$ cat src/rtl/cmd_control_param.sv
// SD host CMD controller: frames a command, handshakes with the CMD PHY, captures and checks the response.
// Optional CRC7 response check is enabled by defining CMD_CRC_CHECK_EN (adds the crc_error port).
module cmd_control_param #(
  parameter int ARG_W  = 32,
  parameter int IDX_W  = 6,
  parameter int RESP_W = 128,
  parameter int RX_W   = 136,
  parameter int TO_W   = 16
) (
  input  logic                     clock,
  input  logic                     reset,
  input  logic                     new_command,
  input  logic [ARG_W-1:0]         cmd_argument,
  input  logic [IDX_W-1:0]         cmd_index,
  input  logic [1:0]               resp_type,
  input  logic                     timeout_enable,
  input  logic [TO_W-1:0]          timeout_limit,
  input  logic                     serial_ready,
  input  logic                     ack_in,
  input  logic                     strobe_in,
  input  logic [RX_W-1:0]          cmd_in,
  input  logic                     busy_in,
  output logic [RESP_W-1:0]        response,
  output logic                     command_complete,
  output logic                     command_index_error,
  output logic                     timeout_error,
  output logic                     strobe_out,
  output logic                     ack_out,
  output logic                     idle_out,
  output logic [2+IDX_W+ARG_W-1:0] cmd_out
`ifdef CMD_CRC_CHECK_EN
  ,
  output logic                     crc_error
`endif
);

  localparam int FRAME_W = 2 + IDX_W + ARG_W;

  typedef enum logic [2:0] {IDLE, SETUP, SEND, WAIT_RESP, WAIT_BUSY, ACK, DONE} state_t;

  state_t              state, state_next;
  logic [IDX_W-1:0]    idx_q, idx_next;
  logic [ARG_W-1:0]    arg_q, arg_next;
  logic [1:0]          mode_q, mode_next;
  logic [TO_W-1:0]     counter, counter_next;
  logic [RESP_W-1:0]   response_next;
  logic                idx_err_next, timeout_next, strobe_next;
  logic                ack_next, complete_next, idle_next;
  logic [FRAME_W-1:0]  cmd_out_next;
  logic                short_mode, timed_out, count_en;
  logic                unused_rx;

  // Bits above the long-response field are never delivered to the registers.
  assign unused_rx  = ^cmd_in[RX_W-1:RESP_W];
  assign short_mode = mode_q[0];
  assign timed_out  = timeout_enable && (counter == timeout_limit);
  assign count_en   = timeout_enable && (counter != {TO_W{1'b1}});

`ifdef CMD_CRC_CHECK_EN
  logic crc_next;

  function automatic logic [6:0] crc7(input logic [39:0] data);
    logic [6:0] crc;
    logic       fb;
    crc = 7'd0;
    for (int i = 39; i >= 0; i--) begin
      fb  = data[i] ^ crc[6];
      crc = {crc[5:0], 1'b0};
      if (fb) crc = crc ^ 7'h09;
    end
    return crc;
  endfunction
`endif

  always_comb begin
    state_next    = state;
    idx_next      = idx_q;
    arg_next      = arg_q;
    mode_next     = mode_q;
    counter_next  = counter;
    response_next = response;
    idx_err_next  = command_index_error;
    timeout_next  = timeout_error;
    cmd_out_next  = cmd_out;
    strobe_next   = 1'b0;
`ifdef CMD_CRC_CHECK_EN
    crc_next      = crc_error;
`endif
    case (state)
      IDLE: begin
        if (new_command) begin
          idx_next     = cmd_index;
          arg_next     = cmd_argument;
          mode_next    = resp_type;
          idx_err_next = 1'b0;
          timeout_next = 1'b0;
`ifdef CMD_CRC_CHECK_EN
          crc_next     = 1'b0;
`endif
          state_next   = SETUP;
        end
      end
      SETUP: begin
        cmd_out_next = {1'b0, 1'b1, idx_q, arg_q};
        state_next   = SEND;
      end
      SEND: begin
        if (serial_ready) begin
          strobe_next = 1'b1;
          state_next  = (mode_q == 2'b00) ? ACK : WAIT_RESP;
        end
      end
      WAIT_RESP: begin
        if (count_en) counter_next = counter + TO_W'(1);
        // A response arriving on the timeout cycle takes priority over the timeout.
        if (strobe_in) begin
          response_next = short_mode ? RESP_W'(cmd_in[39:8]) : cmd_in[RESP_W-1:0];
          idx_err_next  = short_mode && (cmd_in[40 +: IDX_W] != idx_q);
`ifdef CMD_CRC_CHECK_EN
          crc_next      = short_mode && (crc7(cmd_in[47:8]) != cmd_in[7:1]);
`endif
          state_next    = (mode_q == 2'b11) ? WAIT_BUSY : ACK;
        end else if (timed_out) begin
          timeout_next = 1'b1;
          state_next   = ACK;
        end
      end
      WAIT_BUSY: begin
        if (count_en) counter_next = counter + TO_W'(1);
        if (!busy_in) begin
          state_next = ACK;
        end else if (timed_out) begin
          timeout_next = 1'b1;
          state_next   = ACK;
        end
      end
      ACK: begin
        if (ack_in) state_next = DONE;
      end
      DONE: begin
        counter_next = '0;
        state_next   = IDLE;
      end
      default: state_next = IDLE;
    endcase
    ack_next      = (state_next == ACK);
    complete_next = (state_next == DONE);
    idle_next     = (state_next == IDLE);
  end

  always_ff @(posedge clock) begin
    if (reset) begin
      state               <= IDLE;
      idx_q               <= '0;
      arg_q               <= '0;
      mode_q              <= 2'b00;
      counter             <= '0;
      response            <= '0;
      command_index_error <= 1'b0;
      timeout_error       <= 1'b0;
      cmd_out             <= '0;
      strobe_out          <= 1'b0;
      ack_out             <= 1'b0;
      command_complete    <= 1'b0;
      idle_out            <= 1'b1;
`ifdef CMD_CRC_CHECK_EN
      crc_error           <= 1'b0;
`endif
    end else begin
      state               <= state_next;
      idx_q               <= idx_next;
      arg_q               <= arg_next;
      mode_q              <= mode_next;
      counter             <= counter_next;
      response            <= response_next;
      command_index_error <= idx_err_next;
      timeout_error       <= timeout_next;
      cmd_out             <= cmd_out_next;
      strobe_out          <= strobe_next;
      ack_out             <= ack_next;
      command_complete    <= complete_next;
      idle_out            <= idle_next;
`ifdef CMD_CRC_CHECK_EN
      crc_error           <= crc_next;
`endif
    end
  end

endmodule

$ cat config.mk
export PLATFORM = ihp-sg13g2
export DESIGN_NAME = cmd_control_param
export DESIGN_NICKNAME = d
export VERILOG_FILES = /design/src/rtl/cmd_control_param.sv
export SDC_FILE = /design/constraint.sdc
export NUM_CORES = 1
export LEC_CHECK = 0
export BUFFER_PORTS_ARGS = -buffer_cell sg13g2_buf_1
export CORE_AREA = 25 25 228 282
export DETAILED_ROUTE_END_ITERATION = 10
export DIE_AREA = 0 0 253 307
export PLACE_DENSITY = 0.65
export SYNTH_ARGS = -nofsm -noshare
export SYNTH_HDL_FRONTEND = slang
export SYNTH_SLANG_ARGS = --single-unit
$ cat constraint.sdc
create_clock -name clock -period 1.3 [get_ports clock]
set_clock_uncertainty 0.1 [all_clocks]
set_input_delay 0.26 -clock clock [delete_from_list [all_inputs] [get_ports clock]]
set_output_delay 0.26 -clock clock [all_outputs]
set_load 0.01 [all_outputs]
==> flow_summary.json, run 1 <==
{
  "required_ns": 1.37,
  "grt_max_degree": 9,
  "design_area_um2": 28000,
  "ant_nets": 0,
  "fmax_ghz": 0.751,
  "synth-compound-area-share_pct": 10.2,
  "place_area_um2": 25800,
  "cts.sinks": 232,
  "wirelength_um": 54000,
  "gp_congestion": 0.599,
  "crit_type": "reg -> reg",
  "maxCapViolCount": 0,
  "max_slew_margin_pct": 90.3,
  "r2r_setup_slack_ns": -0.03,
  "place_inst": 1896,
  "vdd_drop_max_mv": 11.3,
  "status": "finished with violations",
  "final_util_pct": 54.5,
  "p_leak_nw": 1600,
  "nWellTaps": 0,
  "start_kind": "register",
  "vias": 10400,
  "place_hpwl_um": 44900,
  "ys_ff_latch": 232,
  "synth_simple_gate_area_share_pct": 24.2,
  "yosys-mux-area-fraction_pct": 2.94,
  "antenna_found_initial": 1,
  "grt.overflow.total": 0,
  "dr.pass1.iters": 4,
  "netlist_area_um2": 20300,
  "syn_area_per_cell_um2": 17.1,
  "instances_no_fill": 1963,
  "via_per_inst": 5.31,
  "grt_usage_pct": 8.86,
  "worstPathMaxFanout": 7,
  "synth_top_flop_cell": "dfrbpq_1",
  "fin_worst_hold_slack_ns": 0.0378,
  "fin_ws_ns": -0.0310,
  "slew_viol_final": 0,
  "ys_seq_area_share_pct": 55.9,
  "cp-end-kind": "register",
  "row_count": 67,
  "grt_setup_unrepaired": "true",
  "ios": 374,
  "wire_per_inst_um": 27.5,
  "htreeDepth": 3,
  "clk_path_buf_depth": 3,
  "die_w_um": 253,
  "clock-root-buffer": "buf_8",
  "yosys_warnings": 1,
  "synth_most_common_cell": "nand2_1",
  "synth_comb_area_leader": "simple AND/OR/NAND/NOR gates",
  "die_y_um": 307,
  "tritoncts": "done",
  "synth_top_area_cell": "dfrbpq_1",
  "netlist_top_cells_area": "dfrbpq_1 56%, nand2_1 9.5%, a21oi_1 8.6%",
  "synth_top_area_share_pct": 55.9,
  "portBuffers": 364,
  "grt_pass1_wl_um": 79000,
  "wl_metal4_um": 943,
  "period_needed_ns": 1.33,
  "finalHoldViolations": 0,
  "hold_path.class": "in -> reg",
  "start_util_pct": 39.7,
  "areaGrowthSynthToFinish_pct": 37.4,
  "numCtsBuffers": 38,
  "synth_cell_types": 35,
  "fanout_violations": 0,
  "preCtsSetupSlack_ns": -0.131,
  "finalCritPeriodShare_pct": 102,
  "drc_errors": 0,
  "finalNetCount": 2161,
  "drive_gt1_share_pct": 8.77,
  "worst_pin_slew_ns": 0.244,
  "cp.arrival_ns": 1.40,
  "clk_latency_ns": 0.29,
  "violations": "setup timing",
  "synth_commonest_cells": "265 x nand2_1, 232 x dfrbpq_1, 192 x a21oi_1",
  "clk_pin_slew_worst_paths_ns": 0.03,
  "setup_viol": 13,
  "wl_metal2_um": 29500,
  "synthXorXnorAreaFrac_pct": 1.57,
  "p_per_area_nw_per_um2": 629,
  "metal3_length_um": 23500,
  "first_iter_violations": 519,
  "grt_pass1_vias": 10700,
  "syn_inst": 1191,
  "fp.dieArea_um2": 77700,
  "coreArea_um2": 51300
}
-- final cells by class --
cell class              count  area [um^2]
inverters                  14         78.0
repair buffers            608         5140
diodes                      1         5.44
flip-flops and latches    232        11400
clock buffers              41         1660
fillers                  2891        23300
multi-input cells         834         7990
tie cells                 233         1690
-- critical path: stages (launching register included) --
cell and delay, ns:
dfrbpq_2 0.19, buf_8 0.08, nand2b_1 0.10, o21ai_1 0.19, a21oi_1 0.14, buf_2 0.13
nor2_2 0.12, buf_1 0.10, o21ai_1 0.06
-- registers in the layout, summed over array words and instances, names as in the netlist, 2 cells and up --
signal and cells:
cmd_out 39, response 128, mode_q 2, state 3, arg_q 32, idx_q 6, counter 16
-- repair_timing --
item	in CTS	in global routing
setup endpoints to repair	62	137
endpoints found under the hold margin	2	6
pin swaps	13	27
hold buffers	2	6
setup buffers	8	9
resized for setup	12	38
-- cells in the final DEF, fill, tap and decap left out, types with 13 or more instances in the layout --
master,instances
buf_1,503
nand2_1,262
tiehi,232
dfrbpq_1,224
a21oi_1,187
nand3b_1,99
nor2_1,77
buf_2,54
nor3_1,40
buf_8,36
mux2_1,33
buf_16,32
nand3_1,20
o21ai_1,18
xnor2_1,17
buf_4,16
inv_1,13
-- final timing paths --
check                    from            end  cells past startpoint
max                  state[1]    counter[13]                      8
min          cmd_argument[18]      arg_q[18]                      3
max reg2reg          state[1]    counter[13]                      8
min reg2reg     response[127]  response[127]                      2
-- metrics by stage --
step	TNS (ns)	power, mW
after detailed placement	-1.99	11.4
after global placement	-0.505	11.4
after global routing	-1.58	18.1
final	-0.180	17.6
after CTS	-0.00623	17.6
after floorplan	0	10.8
-- logic make-up after synthesis --
| kind of cell | count (synthesis) |
|---|---|
| simple gates | 556 |
| flops | 232 |
| compound gates | 223 |
| buf+inv | 123 |
| mux | 33 |
| xor+xnor | 22 |
| other cells | 2 |
-- metal layers --
metal	vias up	GRT usage, %	share of wire (%)
Metal1	5532	-	-
Metal2	4712	22.3	55
Metal3	182	13.9	44
Metal4	0	0.205	1.7
Metal5	-	0	0
-- power by group --
group	internal (mW)	switching (mW)	total, mW
clock network	4.08	2.13	6.20
registers	9.94	0.0673	10.0
logic	0.624	0.732	1.36
total	14.6	2.92	17.6
No activity file was read; power rests on OpenSTA's default activity.
==> run 2: changes to the inputs <==
--- a/config.mk
+++ b/config.mk
@@ -6,10 +6,11 @@
 export NUM_CORES = 1
 export LEC_CHECK = 0
 export BUFFER_PORTS_ARGS = -buffer_cell sg13g2_buf_1
-export CORE_AREA = 25 25 228 282
+export CORE_AREA = 25 25 217 267
 export DETAILED_ROUTE_END_ITERATION = 10
-export DIE_AREA = 0 0 253 307
-export PLACE_DENSITY = 0.65
+export DIE_AREA = 0 0 242 292
+export GPL_TIMING_DRIVEN = 0
+export PLACE_DENSITY = 0.72
 export SYNTH_ARGS = -nofsm -noshare
 export SYNTH_HDL_FRONTEND = slang
 export SYNTH_SLANG_ARGS = --single-unit
==> run 2 against run 1 <==
  * The run still ends with setup timing unresolved
  * Worst setup slack lost 0.11 ns
  * Final cell count grew 2.0%
  * Flip-flop and latch count unchanged
  * Register-to-register slack worse by 0.11 ns
  * Die area shrank 9.0%
  * Core utilization up 16 points
  * Total power up 4.5%
  * First-iteration DRC count increased by 31%
  * Sequential share of layout area decreased by 5.2 points
  * Sequential power hardly changed
  * Combinational power increased by 51%
  * Routed wire length grew 18%
  * Largest cell class unchanged
==> flow_summary.json, run 2 (same netlist as run 1, synthesis figures left out) <==
{
  "status": "finished with violations",
  "violations": "setup timing",
  "metal3_usage_pct": 16.5,
  "hold_path.class": "in -> reg",
  "crit_family": "simple AND/OR/NAND/NOR gates",
  "worstPathMaxFanout": 7,
  "critical-path-max-stage-delay_ns": 0.24,
  "fp.dieArea_um2": 70700,
  "preCtsSetupSlack_ns": -0.729,
  "die_y_um": 292,
  "ios": 374,
  "tritoncts": "done",
  "grtUsagemetal2_pct": 28.3,
  "antenna_found_initial": 0,
  "vias": 11300,
  "via_per_inst": 5.65,
  "maxCapViolCount": 0,
  "worst_pin_slew_ns": 0.287,
  "drc_errors": 0,
  "crit_buf_inv": 3,
  "drive_gt1_share_pct": 27.9,
  "finalNetCount": 2201,
  "required_ns": 1.37,
  "fill_cells": 1954,
  "wirelength_um": 63500,
  "crit_type": "reg -> reg",
  "cp.arrival_ns": 1.51,
  "cp-end-kind": "register",
  "grt.overflow.total": 0,
  "areaGrowthSynthToFinish_pct": 57.7,
  "finalCritPeriodShare_pct": 111,
  "tns_ns": -2.29,
  "max_slew_margin_pct": 88.6,
  "largestRegisters": "response (128), cmd_out (39), arg_q (32)",
  "htreeDepth": 3,
  "nWellTaps": 0,
  "p_leak_nw": 1130,
  "largest_register": "response",
  "grt_pass1_wl_um": 87100,
  "grt_max_degree": 9,
  "final_cell_mix": "471 x buf_1, 232 x tiehi, 216 x dfrbpq_1, 153 x nand2_2, 133 x a21oi_2",
  "row_count": 63,
  "grt_pass1_vias": 11100,
  "grt_setup_unrepaired": "true",
  "diodes": 0,
  "start_util_pct": 44.6,
  "coreArea_um2": 45600,
  "fmax_ghz": 0.694,
  "numCtsBuffers": 38,
  "first_iter_violations": 679,
  "clock-root-buffer": "buf_8",
  "clk_pin_slew_worst_paths_ns": 0.03,
  "clk_latency_ns": 0.30,
  "vdd_drop_max_mv": 12.1,
  "crit_chain": "nand3_1, nor4_2, buf_1, a221oi_1, buf_4, buf_8, o21ai_1, nand3_1",
  "slew_viol_final": 0,
  "finalHoldViolations": 0,
  "cp_slowest_cell": "nor4_2",
  "wire_per_inst_um": 31.7,
  "largest_reg_flops": 128,
  "grt_usage_pct": 11.0,
  "cpMostUsedCell": "nand3_1",
  "die_w_um": 242,
  "setup_viol": 69,
  "cts.sinks": 232,
  "fanout_violations": 0,
  "final_util_pct": 70.4,
  "p_per_area_nw_per_um2": 572,
  "portBuffers": 363,
  "place_hpwl_um": 48000,
  "fin_worst_hold_slack_ns": 0.0292,
  "final_common_cell": "buf_1",
  "gr-usage-metal4_pct": 0.331,
  "grt.busiest_layer": "Metal2",
  "ant_nets": 0,
  "dr.pass1.iters": 4,
  "gp_congestion": 0.616,
  "start_kind": "register",
  "period_needed_ns": 1.44,
  "clk_path_buf_depth": 3,
  "fin_ws_ns": -0.142
}
run 2: stage by stage:
stage          area, um^2  cells  power (mW)
6_report            32100   2002        18.4
5_1_grt             32100   2002        18.8
4_1_cts             29700   1965        17.8
3_5_place_dp        25300   1878        11.3
3_3_place_gp        24700   1785        11.2
2_1_floorplan       22000   1422        10.8
run 2: tightest hold or removal path, stage by stage:
cell and delay (ns):
buf_1 0.05, nand2_1 0.03, a21oi_1 0.05
run 2: where the power goes:
group          total [mW]  internal [mW]  switching [mW]
sequential           10.0           9.94          0.0848
combinational        2.05           1.07           0.980
clock                6.28           4.08            2.20
total                18.4           15.1            3.27
run 2: layout make-up:
type | instances | area (um^2) | share of cell area [%]
multi-input cells | 834 | 9370 | 29.2
inverters | 14 | 78.0 | 0.243
flip-flops and latches | 232 | 11400 | 35.5
tie cells | 233 | 1690 | 5.27
repair buffers | 559 | 6200 | 19.3
plain buffers | 89 | 1700 | 5.29
clock buffers | 41 | 1660 | 5.18
run 2: worst paths after layout:
check | startpoint | to | slack (ns) | cells after the start
hold reg to reg | response[41] | response[41] | 0.19 | 2
setup reg to reg | counter[3] | counter[2] | -0.14 | 8
setup / recovery | counter[3] | counter[2] | -0.14 | 8
hold / removal | cmd_argument[17] | arg_q[17] | 0.03 | 3
run 2: timing repair:
action	4_1_cts	5_1_grt
pin swaps	97	148
hold buffers	0	6
endpoints found under the setup margin	227	219
gates resized for setup	378	329
endpoints found under the hold margin	0	6
setup buffers	61	49
run 2: per-layer routing:
metal / up-vias / wire, um
Metal5: - / 0
Metal1: 5634 / -
Metal3: 348 / 26200
Metal2: 5320 / 34900
Metal4: 0 / 2430
==> run 3: changes to the inputs <==
==> config.mk (replaced) <==
export PLATFORM = ihp-sg13g2
export DESIGN_NAME = cmd_control_param
export DESIGN_NICKNAME = d
export VERILOG_FILES = /design/src/rtl/cmd_control_param.sv
export SDC_FILE = /design/constraint.sdc
export NUM_CORES = 1
export LEC_CHECK = 0
export ABC_AREA = 1
export BUFFER_PORTS_ARGS = -buffer_cell sg13g2_buf_1
export CORE_AREA = 25 25 277 205
export DETAILED_ROUTE_END_ITERATION = 10
export DIE_AREA = 0 0 302 230
export GPL_TIMING_DRIVEN = 0
export PLACE_DENSITY = 0.7
export SYNTH_ARGS = -nofsm -noshare
export SYNTH_HDL_FRONTEND = slang
export SYNTH_SLANG_ARGS = --single-unit
==> constraint.sdc (replaced) <==
create_clock -name clock -period 1.47 [get_ports clock]
set_clock_uncertainty 0.1 [all_clocks]
set_input_delay 0.294 -clock clock [delete_from_list [all_inputs] [get_ports clock]]
set_output_delay 0.294 -clock clock [all_outputs]
set_load 0.01 [all_outputs]
==> run 3 against run 2 <==
  * The run still ends with setup timing unresolved
  * Worst setup slack got worse by 0.098 ns
  * Sequential power shrank 7%
  * Sequential share of layout area increased by 5.3 points
  * Synthesized cell count is 2.6% higher
  * Critical path depth rose by 8
  * Flip-flop and latch count is the same
  * Routed wire length is 8.8% lower
  * Total power shrank 10%
  * Core utilization fell by 8.0 points
==> flow_summary.json, run 3 <==
{
  "grt.overflow.total": 0,
  "row_count": 47,
  "areaGrowthSynthToFinish_pct": 41.5,
  "clk_pin_slew_worst_paths_ns": 0.03,
  "max_slew_margin_pct": 90.8,
  "crit_family": "simple AND/OR/NAND/NOR gates",
  "finalHoldViolations": 0,
  "yosys-mux-area-fraction_pct": 0,
  "htreeDepth": 3,
  "netlist_top_cells_area": "dfrbpq_1 58%, a21oi_1 12%, nand2_1 5.5%",
  "clk_latency_ns": 0.29,
  "largest_reg_flops": 128,
  "fill_cells": 2393,
  "hold_path.class": "in -> reg",
  "synth_commonest_cells": "253 x a21oi_1, 232 x dfrbpq_1, 150 x nand2_1",
  "wire_per_inst_um": 29.2,
  "period_needed_ns": 1.71,
  "place_inst": 1906,
  "grt_pass1_wl_um": 83100,
  "dr.pass1.iters": 4,
  "r2r_setup_slack_ns": -0.24,
  "vdd_drop_max_mv": 17.3,
  "fin_worst_hold_slack_ns": 0.0783,
  "gp_congestion": 0.597,
  "portBuffers": 363,
  "grt_max_degree": 9,
  "place_area_um2": 24700,
  "r2r_cells": 16,
  "drive_gt1_share_pct": 9.65,
  "design_area_um2": 27900,
  "required_ns": 1.55,
  "r2r_end": "counter[8]",
  "fp.dieArea_um2": 69500,
  "diodes": 0,
  "synth_simple_gate_area_share_pct": 16.5,
  "setup_viol": 17,
  "nWellTaps": 0,
  "start_kind": "register",
  "final_cell_mix": "508 x buf_1, 243 x a21oi_1, 232 x tiehi, 222 x dfrbpq_1, 143 x nand2_1",
  "p_leak_nw": 1210,
  "first_iter_violations": 556,
  "cp-end-kind": "register",
  "ys_seq_area_share_pct": 57.7,
  "grt_setup_unrepaired": "true",
  "r2r-start": "counter[1]",
  "cp.arrival_ns": 1.79,
  "die_w_um": 302,
  "antenna_found_initial": 0,
  "synth_cell_types": 29,
  "grt_pass1_vias": 10900,
  "maxCapViolCount": 0,
  "numCtsBuffers": 38,
  "vias": 10600,
  "wirelength_um": 57900,
  "start_util_pct": 44.1,
  "ys_ff_latch": 232,
  "syn_inst": 1222,
  "worst_pin_slew_ns": 0.230,
  "ant_nets": 0,
  "cpMostUsedCell": "nand2_2",
  "p_per_area_nw_per_um2": 591,
  "synthXorXnorAreaFrac_pct": 0.589,
  "fin_ws_ns": -0.240,
  "synth_comb_area_leader": "compound AO/OA/AOI/OAI gates",
  "coreArea_um2": 44700,
  "hp-start": "cmd_in[112]",
  "largest_register": "response",
  "slew_viol_final": 0,
  "synth_most_common_cell": "a21oi_1",
  "cts_hold_buf": 0,
  "grt_usage_pct": 10.6,
  "place_hpwl_um": 47700,
  "hold_depth": 3,
  "power_mw": 16.5,
  "drc_errors": 0,
  "tritoncts": "done",
  "synth_top_flop_cell": "dfrbpq_1",
  "finalNetCount": 2179,
  "fmax_ghz": 0.585,
  "fanout_violations": 0,
  "crit_chain": "nand2_2, nor3_2, nand4_1, nor3_2, nand4_1, buf_4, nor3_2, nand3_1, nand2_2, nand2_2, buf_8, buf_16, buf_16, nand2_2, nand2_2, nor2_2",
  "syn_area_per_cell_um2": 16.1,
  "worstPathMaxFanout": 8,
  "synth_top_area_cell": "dfrbpq_1",
  "crit_type": "reg -> reg",
  "ios": 374,
  "finalCritPeriodShare_pct": 116,
  "preCtsSetupSlack_ns": -0.866,
  "synth-compound-area-share_pct": 17.5,
  "violations": "setup timing",
  "status": "finished with violations",
  "yosys_warnings": 1,
  "via_per_inst": 5.37,
  "largestRegisters": "response (128), cmd_out (39), arg_q (32)",
  "whs_endpoint": "response[112]",
  "clk_path_buf_depth": 3,
  "netlist_area_um2": 19700,
  "die_y_um": 230,
  "critical-path-max-stage-delay_ns": 0.19,
  "cp_slowest_cell": "dfrbpq_2",
  "cts.sinks": 232,
  "final_common_cell": "buf_1",
  "clock-root-buffer": "buf_8",
  "synth_top_area_share_pct": 57.7,
  "crit_buf_inv": 4,
  "instances_no_fill": 1980
}
==> run 3: through the flow <==
stage / util, % / setup TNS (ns)
CTS: 59.9 / -4.58
finish: 62.4 / -3.42
global route: 62.4 / -7.86
global placement: 53.8 / -49.79
detailed placement: 55.2 / -107.51
floorplan: - / -2.89
==> run 3: worst register-to-register path, delay by kind of cell (launching register included) <==
family,cells,stage delay [ns]
flip-flops,1,0.19
buffers and inverters,4,0.34
AND/OR/NAND/NOR,12,0.97
==> run 3: what timing repair did <==
item | in CTS | in global routing
pin swaps | 6 | 21
setup buffers | 14 | 25
gates resized for setup | 74 | 123
endpoints found under the setup margin | 196 | 193
==> run 3: layer usage <==
metal / wire, um / vias to the layer above / track usage [%]
Metal5: 0 / - / 0
Metal4: 1490 / 0 / 0.0879
Metal3: 25300 / 219 / 17.1
Metal2: 31100 / 4865 / 26.3
Metal1: - / 5549 / -
==> run 3: layout make-up <==
type	instances	area, um^2	area share, %
multi-input cells	770	6940	24.9
flip-flops and latches	232	11400	40.8
repair buffers	490	4300	15.4
inverters	120	700	2.51
clock buffers	41	1660	5.97
plain buffers	94	1210	4.35
tie cells	233	1690	6.06
==> run 3: power by group <==
group	switching (mW)	internal, mW
Sequential	0.161	9.12
Clock	1.90	3.61
Combinational	1.06	0.639
==> run 3: worst max path at each step <==
| stage | slack [ns] | start | depth (start not counted) | to |
|---|---|---|---|---|
| 3_5_place_dp | -0.87 | state[2] | 13 | response[56] |
| 4_1_cts | -0.31 | counter[0] | 16 | counter[9] |
| 6_report | -0.24 | counter[1] | 16 | counter[8] |
| 5_1_grt | -0.37 | counter[1] | 16 | counter[8] |
| 3_3_place_gp | -0.43 | state[2] | 10 | response[46] |
| 2_1_floorplan | -0.20 | counter[1] | 14 | counter[10] |
==> run 3: kinds of logic after synthesis <==
logic type | count (synthesis)
xor+xnor | 8
flops | 232
other cells | 2
compound gates | 378
simple gates | 384
buf+inv | 218
